===== src/rtl/bcd_to_binary_seq_pkg.sv =====
// Shared types and constants for the sequential BCD-to-binary converter.
package bcd_to_binary_seq_pkg;

    typedef enum logic [1:0] {
        ST_IDLE = 2'd0,
        ST_CONV = 2'd1,
        ST_FIN  = 2'd2
    } state_t;

    localparam int N_SHIFT = 8;
    localparam int STEP_W  = 4;
    localparam int BIN_W   = 8;
    localparam int BCD_W   = 12;

    localparam logic [STEP_W-1:0] LAST_STEP  = STEP_W'(N_SHIFT - 1);
    localparam logic [3:0]        BCD_MAX    = 4'd9;
    localparam logic [3:0]        SUB_THRESH = 4'd8;
    localparam logic [3:0]        SUB_AMT    = 4'd3;

    function automatic logic digit_legal(input logic [3:0] d);
        return d <= BCD_MAX;
    endfunction

endpackage


===== src/rtl/bcd_to_binary_seq_sub3.sv =====
// Digit correction for reverse double-dabble: a digit that picked up a
// shifted-in 8 is really worth 5, so subtract 3 (inverse of add3).
module bcd_to_binary_seq_sub3
    import bcd_to_binary_seq_pkg::*;
(
    input  logic [3:0] din,
    output logic [3:0] dout
);

    always_comb begin
        dout = (din >= SUB_THRESH) ? din - SUB_AMT : din;
    end

endmodule


===== src/rtl/bcd_to_binary_seq.sv =====
// Sequential 3-digit BCD to 8-bit binary converter, one bit per clock,
// with start/busy/done handshake and overflow / non-BCD flags.
module bcd_to_binary_seq
    import bcd_to_binary_seq_pkg::*;
(
    input  logic             clk,
    input  logic             reset,
    input  logic             start,
    input  logic [1:0]       HUNDREDS,
    input  logic [3:0]       TENS,
    input  logic [3:0]       ONES,
    output logic [BIN_W-1:0] bin,
    output logic             busy,
    output logic             done,
    output logic             ovf,
    output logic             err
);

    state_t             state_q, state_d;
    logic [STEP_W-1:0]  step_q, step_d;
    logic [BCD_W-1:0]   bcd_q, bcd_d;
    logic [BIN_W-1:0]   bin_sh_q, bin_sh_d;
    logic               err_pend_q, err_pend_d;
    logic [BIN_W-1:0]   bin_q, bin_d;
    logic               ovf_q, ovf_d;
    logic               err_q, err_d;
    logic               done_q, done_d;

    logic               digits_ok;
    logic [BCD_W+BIN_W-1:0] shift_w;
    logic [BCD_W-1:0]   bcd_shifted;
    logic [BIN_W-1:0]   bin_shifted;
    logic [BCD_W-1:0]   bcd_fixed;

    assign digits_ok = digit_legal(TENS) && digit_legal(ONES);

    // One reverse double-dabble step: shift the whole pair right, then correct digits.
    assign shift_w     = {bcd_q, bin_sh_q} >> 1;
    assign bcd_shifted = shift_w[BCD_W+BIN_W-1:BIN_W];
    assign bin_shifted = shift_w[BIN_W-1:0];

    for (genvar g = 0; g < 3; g++) begin : g_sub3
        bcd_to_binary_seq_sub3 u_sub3 (
            .din  (bcd_shifted[4*g +: 4]),
            .dout (bcd_fixed[4*g +: 4])
        );
    end

    // NOTE: sequential state uses non-blocking assignments so every flop samples
    // pre-edge values; the datapath registers are reset too, so nothing in the
    // block ever carries X into the result after reset.
    always_ff @(posedge clk) begin
        if (reset) begin
            state_q    <= ST_IDLE;
            step_q     <= '0;
            bcd_q      <= '0;
            bin_sh_q   <= '0;
            err_pend_q <= 1'b0;
            bin_q      <= '0;
            ovf_q      <= 1'b0;
            err_q      <= 1'b0;
            done_q     <= 1'b0;
        end else begin
            state_q    <= state_d;
            step_q     <= step_d;
            bcd_q      <= bcd_d;
            bin_sh_q   <= bin_sh_d;
            err_pend_q <= err_pend_d;
            bin_q      <= bin_d;
            ovf_q      <= ovf_d;
            err_q      <= err_d;
            done_q     <= done_d;
        end
    end

    // NOTE: every signal assigned in an always_comb gets a default first, so no
    // path through the case statement can infer a latch.
    always_comb begin
        state_d = state_q;
        unique case (state_q)
            ST_IDLE: if (start) state_d = digits_ok ? ST_CONV : ST_FIN;
            ST_CONV: if (step_q == LAST_STEP) state_d = ST_FIN;
            ST_FIN:  state_d = ST_IDLE;
            default: state_d = ST_IDLE;
        endcase
    end

    always_comb begin
        step_d     = step_q;
        bcd_d      = bcd_q;
        bin_sh_d   = bin_sh_q;
        err_pend_d = err_pend_q;
        bin_d      = bin_q;
        ovf_d      = ovf_q;
        err_d      = err_q;
        done_d     = 1'b0;

        unique case (state_q)
            ST_IDLE: begin
                if (start) begin
                    step_d   = '0;
                    bin_sh_d = '0;
                    // An illegal digit skips conversion; zeroed bcd keeps ovf clear.
                    if (digits_ok) begin
                        bcd_d      = {2'b00, HUNDREDS, TENS, ONES};
                        err_pend_d = 1'b0;
                    end else begin
                        bcd_d      = '0;
                        err_pend_d = 1'b1;
                    end
                end
            end
            ST_CONV: begin
                bcd_d    = bcd_fixed;
                bin_sh_d = bin_shifted;
                step_d   = step_q + 1'b1;
            end
            ST_FIN: begin
                bin_d  = bin_sh_q;
                ovf_d  = (bcd_q != '0);
                err_d  = err_pend_q;
                done_d = 1'b1;
            end
            default: ;
        endcase
    end

    always_comb begin
        busy = (state_q != ST_IDLE);
    end

    assign bin  = bin_q;
    assign ovf  = ovf_q;
    assign err  = err_q;
    assign done = done_q;

endmodule


===== config.mk =====
export PLATFORM = ihp-sg13g2
export DESIGN_NAME = bcd_to_binary_seq
export DESIGN_NICKNAME = d
export VERILOG_FILES = /design/src/rtl/bcd_to_binary_seq_pkg.sv /design/src/rtl/bcd_to_binary_seq_sub3.sv /design/src/rtl/bcd_to_binary_seq.sv
export SDC_FILE = /design/constraint.sdc
export NUM_CORES = 1
export LEC_CHECK = 0
export BUFFER_PORTS_ARGS = -buffer_cell sg13g2_buf_2
export CORE_ASPECT_RATIO = 0.7
export CORE_MARGIN = 35
export CORE_UTILIZATION = 45
export CTS_BUF_LIST = sg13g2_buf_4
export CTS_CLUSTER_SIZE = 8
export DETAILED_ROUTE_END_ITERATION = 12
export HOLD_SLACK_MARGIN = 0.02
export PLACE_DENSITY_LB_ADDON = 0.05
export SLEW_MARGIN = 20
export SYNTH_ARGS = -nofsm -noshare
export SYNTH_HDL_FRONTEND = slang
export SYNTH_HIERARCHICAL = 1
export SYNTH_SLANG_ARGS = --single-unit

===== constraint.sdc =====
create_clock -name clk -period 1 [get_ports clk]
set_input_delay 0.1 -clock clk [delete_from_list [all_inputs] [get_ports clk]]
set_output_delay 0.1 -clock clk [all_outputs]
set_load 0.03 [all_outputs]

==> flow_summary.ini, run 1 <==
[outcome]
status = completed

[global_routing]
antenna_found_initial = 0
grt_pass1_vias = 1625
grt_overflow = 0
grt_max_degree = 9
track_usage_pct = 3.46
grt_pass1_wl_um = 9670

[clock_tree]
clock_sinks = 38
cts_tree = done
cts_root_buf = buf_4
cts_made_buffers = 9
clk_pin_slew_ns = 0.04
clk_latency_ns = 0.22
clockBufferDepth = 2
htree_levels = 3

[critical_path]
crit_required_ns = 1.11
path_class = register to register
critPathCaptureType = register
start_kind = register
r2r_cells = 5
cp.arrival_ns = 1.03
cp_max_fo = 8

[yosys]
ys_warn_count = 6
synth_area_um2 = 3470
ys_seq_area_share_pct = 53.6
syn_area_per_cell_um2 = 16.5
synthDistinctLibCells = 30
ys_ff_latch = 38
syn_inst = 210

[drt]
wl_um = 5950
drc = 0
antenna_left = 0
drt_iter0_markers = 51
first_pass_iters = 4
wl_metal2_um = 3250
num_vias = 1491
metal3WireLength_um = 2650
routed_via_density = 5.12
detail_route.wl_per_cell_um = 20.4
wl_metal4_um = 52

[sta]
setup-violations-final = 0
fin_ws_ns = 0.0762
finalMaxSlewViolations = 0
fin_crit_sh_pct = 92.4
final-hold-violation-count = 0
slew_headroom_pct = 93.7
drv_fanout = 0
grt_setup_unrepaired = true
max_freq_mhz = 1080
fin_crit_ns = 0.924
tightest_slew_ns = 0.158
finClkSkew_ns = 0.00382

[final_layout]
final_util_pct = 58.1
design_area_um2 = 4140
area_growth_pct = 19.0
num-fill-cells = 413
nets = 304
antennaDiodeCount = 0
final_cell_mix = 38 x dfrbpq_1, 38 x tiehi, 32 x nor2_1
drive_gt1_share_pct = 16.5

[die]
fp-row-count = 18
tap_cells = 0
die_area_um2 = 25100
io_pins = 25
coreArea_um2 = 7120
die_height_um = 144
die_w_um = 175
start_util_pct = 48.8

[placed_design]
place_congestion = 0.468
pre_cts_ws_ns = 0.0826
dpl_cell_area_um2 = 3990
portBuffers = 24
place_hpwl_um = 4810

[hold_path]
holdPathStages = 2
hold_path_class = input port to register

[flow_run]
maxCapViolCount = 0

[pwr]
p_leak_nw = 199
power_density_nw_per_um2 = 762
vdd_ir_drop_max_uv = 4860
==> routing by layer <==
metal / vias up / track usage [%] / share of wire [%]
Metal1: 871 / - / -
Metal2: 610 / 8.12 / 55
Metal4: 0 / 0 / 0.87
Metal5: - / 0 / 0
Metal3: 10 / 5.96 / 45
==> state kept, by name (all words and copies together), names as in the netlist <==
signal,cells
bcd_q,12
bin,8
bin_sh_q,8
step_q,4
state_q,2
done,1
err,1
err_pend_q,1
ovf,1
==> path summary, 6_finish.rpt <==
path,slack (ns),end,startpoint
worst min-delay path,0.05,bin[6],reset
worst max-delay path,0.08,bin_sh_q[6],state_q[0]
worst min register to register,0.30,bin[6],bin[6]
worst max register to register,0.08,bin_sh_q[6],state_q[0]
==> synthesized netlist by cell type <==
master    instances  area (um2)
nand2b_1          1        9.07
nand3_1           2        18.1
nor4_1            3        32.7
inv_1             2        10.9
dfrbpq_1         38        1860
xor2_1            6        87.1
xnor2_1           3        43.5
tielo             1        7.26
a21oi_1          25         227
tiehi             1        7.26
inv_4             3        32.7
a21oi_2           3        43.5
or2_1             2        18.1
buf_8             2        47.2
buf_4             2        29.0
or3_1             1        12.7
nor3_1           10        90.7
a22oi_1          12         130
nand2b_2          1        14.5
nor2b_1           3        27.2
nand4_1           1        10.9
mux2_1            2        36.3
nand2_1          24         174
buf_1             3        21.8
nor2_1           33         240
buf_2             6        54.4
o21ai_1          16         145
and2_1            2        18.1
and3_1            1        12.7
nor2_2            1        10.9
==> area by class of cell <==
type	count	area [um2]	area share (%)
tie cells	41	298	7.20
clock inverters	2	10.9	0.263
repair buffers	44	385	9.30
clock buffers	9	131	3.16
multi-input cells	152	1410	34.0
flip-flops and latches	38	1860	45.0
inverters	5	43.5	1.05
==> what timing repair did <==
item / in CTS / in global routing
gates resized for setup: 0 / 2
setup endpoints to repair: 0 / 2
setup buffers: 0 / 0
hold buffers: 0 / 0
==> per-stage QoR <==
step	hold WS (ns)	TNS, ns	power [mW]	instances
2_1_floorplan	0.222	0	2.43	249
3_3_place_gp	0.286	0	2.51	280
3_5_place_dp	0.286	0	2.51	280
4_1_cts	0.0427	0	3.18	291
5_1_grt	0.0383	-0.00818	3.27	291
6_report	0.0470	0	3.15	291
==> worst max-delay path: stages (launching register included) <==
cell      delay, ns
dfrbpq_1       0.27
nor2_2         0.07
or2_1          0.17
buf_2          0.14
a22oi_1        0.10
nor2_1         0.05
==> cell families (layout without fill, tap and decap cells) <==
family | Yosys count | in the layout | share of synthesized area (%)
buffers and inverters | 18 | 60 | 5.64
xor gates and xnor gates | 9 | 9 | 3.76
other | 2 | 41 | 0.418
muxes | 2 | 2 | 1.04
and+or+nand+nor | 85 | 85 | 19.8
AOI/OAI and AO/OA | 56 | 56 | 15.7
DFF | 38 | 38 | 53.6
==> report_power, final <==
part           switching [mW]  internal, mW
combinational           0.174         0.125
clock                   0.328         0.335
sequential             0.0569          2.13
total                   0.559          2.59
(Power assumes the default switching activity.)
==> run 2, diff against run 1 <==
--- a/config.mk
+++ b/config.mk
@@ -8,7 +8,7 @@
 export BUFFER_PORTS_ARGS = -buffer_cell sg13g2_buf_2
 export CORE_ASPECT_RATIO = 0.7
 export CORE_MARGIN = 35
-export CORE_UTILIZATION = 45
+export CORE_UTILIZATION = 50
 export CTS_BUF_LIST = sg13g2_buf_4
 export CTS_CLUSTER_SIZE = 8
 export DETAILED_ROUTE_END_ITERATION = 12
==> flow_summary.ini, run 2 (synthesis gave the netlist of run 1 again) <==
[pwr]
p_leak_nw = 152
p_comb_share_pct = 9.7
p_int_mw = 2.59
p_seq_share_pct = 69.0
p_clk_share_pct = 21.2
total_power_mw = 3.17
vdd_ir_drop_max_uv = 5800
switching_share_pct = 18.2
p_switching_mw = 0.578
power_density_nw_per_um2 = 763

[final_layout]
final_common_cell = tiehi
area_growth_pct = 19.6
antennaDiodeCount = 0
fin_cells = 296
final_cell_mix = 38 x tiehi, 37 x dfrbpq_1, 33 x nor2_1
largest_reg_flops = 12
nets = 309
final_util_pct = 65.1
drive_gt1_share_pct = 15.5
design_area_um2 = 4150
top_register = bcd_q

[critical_path]
crit_required_ns = 0.90
start_kind = register
path_class = register to output pin
cp_max_fo = 7
cp.arrival_ns = 0.80
critPathCaptureType = output pin

[sta]
finClkSkew_ns = 0.00338
max_freq_mhz = 1120
setup_tns_ns = 0
grt_setup_unrepaired = false
tightest_slew_ns = 0.201
slew_headroom_pct = 92.0
fin_crit_sh_pct = 89.6
setup-violations-final = 0
final-hold-violation-count = 0
finalMaxSlewViolations = 0
fin_crit_ns = 0.896
drv_fanout = 0

[die]
die_height_um = 140
io_pins = 25
die_w_um = 170
coreArea_um2 = 6380
start_util_pct = 54.4
die_area_um2 = 23700
fp-row-count = 17
tap_cells = 0

[drt]
num_vias = 1559
drt_iter0_markers = 95
routed_via_density = 5.27
wl_um = 6150
antenna_left = 0
detail_route.wl_per_cell_um = 20.8
drc = 0
first_pass_iters = 4

[placed_design]
place_hpwl_um = 4970
dp.cells = 285
portBuffers = 24
dpl_cell_area_um2 = 4010
place_congestion = 0.465

[global_routing]
grt_pass1_wl_um = 9580
antenna_found_initial = 0
grt_overflow = 0
grt_max_degree = 9
grt_pass1_vias = 1611
top_usage_layer = Metal2
track_usage_pct = 3.62
metal2_usage_pct = 8.48
grtUsagemetal4_pct = 0
grt_use_metal3_pct = 6.22

[hold_path]
hold_path_class = input port to register

[clock_tree]
htree_levels = 3
cts_made_buffers = 9
cts_tree = done
cts_root_buf = buf_4
clk_latency_ns = 0.23
clock_sinks = 38
clk_pin_slew_ns = 0.04
clockBufferDepth = 2

[flow_run]
maxCapViolCount = 0

[outcome]
status = completed
==> run 2: changes by cell type in the layout (fill, tap and decap cells not counted) <==
cell / delta
dfrbpq_2: +1
nor2_1: +1
dfrbpq_1: -1
buf_1: +7
buf_4: -2
nor2_2: -1
==> run 2: power by group through the flow <==
stage / sequential [mW] / combinational (mW) / clock [mW]
6_report: 2.19 / 0.309 / 0.673
5_1_grt: 2.19 / 0.347 / 0.746
4_1_cts: 2.19 / 0.307 / 0.693
3_5_place_dp: 2.21 / 0.306 / 0
3_3_place_gp: 2.21 / 0.301 / 0
2_1_floorplan: 2.20 / 0.225 / 0
==> run 2: final cells by class <==
| cell class | count | area [um2] |
|---|---|---|
| Inverter | 5 | 43.5 |
| Multi-Input combinational cell | 152 | 1400 |
| Timing Repair Buffer | 49 | 406 |
| Sequential cell | 38 | 1860 |
| Clock inverter | 2 | 10.9 |
| Clock buffer | 9 | 131 |
| Tie cell | 41 | 298 |
| Fill cell | 349 | 2230 |
==> run 2: worst max-delay path, cell delays in order, from the launching register on <==
cell,delay [ns]
dfrbpq_1,0.22
nor2_1,0.11
buf_1,0.11
inv_1,0.03
buf_2,0.11
==> run 2: per-layer routing <==
layer	routed length, um	part of all wire [%]
Metal2	3320	54
Metal5	0	0
Metal3	2780	45
Metal4	49	0.80
==> run 2: metrics by stage <==
stage | hold slack [ns] | worst slack [ns]
final | 0.0589 | 0.104
after global routing | 0.0514 | 0.00117
after CTS | 0.0500 | 0.0498
after detailed placement | 0.282 | 0.0841
after global placement | 0.285 | 0.138
after floorplan | 0.222 | 0.211
==> run 2: final timing paths <==
kind	start	to	slack, ns	cells past startpoint
setup / recovery	state_q[1]	busy	0.10	4
hold / removal	reset	bin[2]	0.06	2
setup reg to reg	state_q[0]	bcd_q[7]	0.13	5
hold reg to reg	bin_sh_q[0]	bin[0]	0.30	2
==> run 2: timing repair <==
action                                  in CTS  in global routing
resized for setup                            0                  1
endpoints found under the setup margin       0                  1
setup buffers                                0                  0
hold buffers                                 0                  0
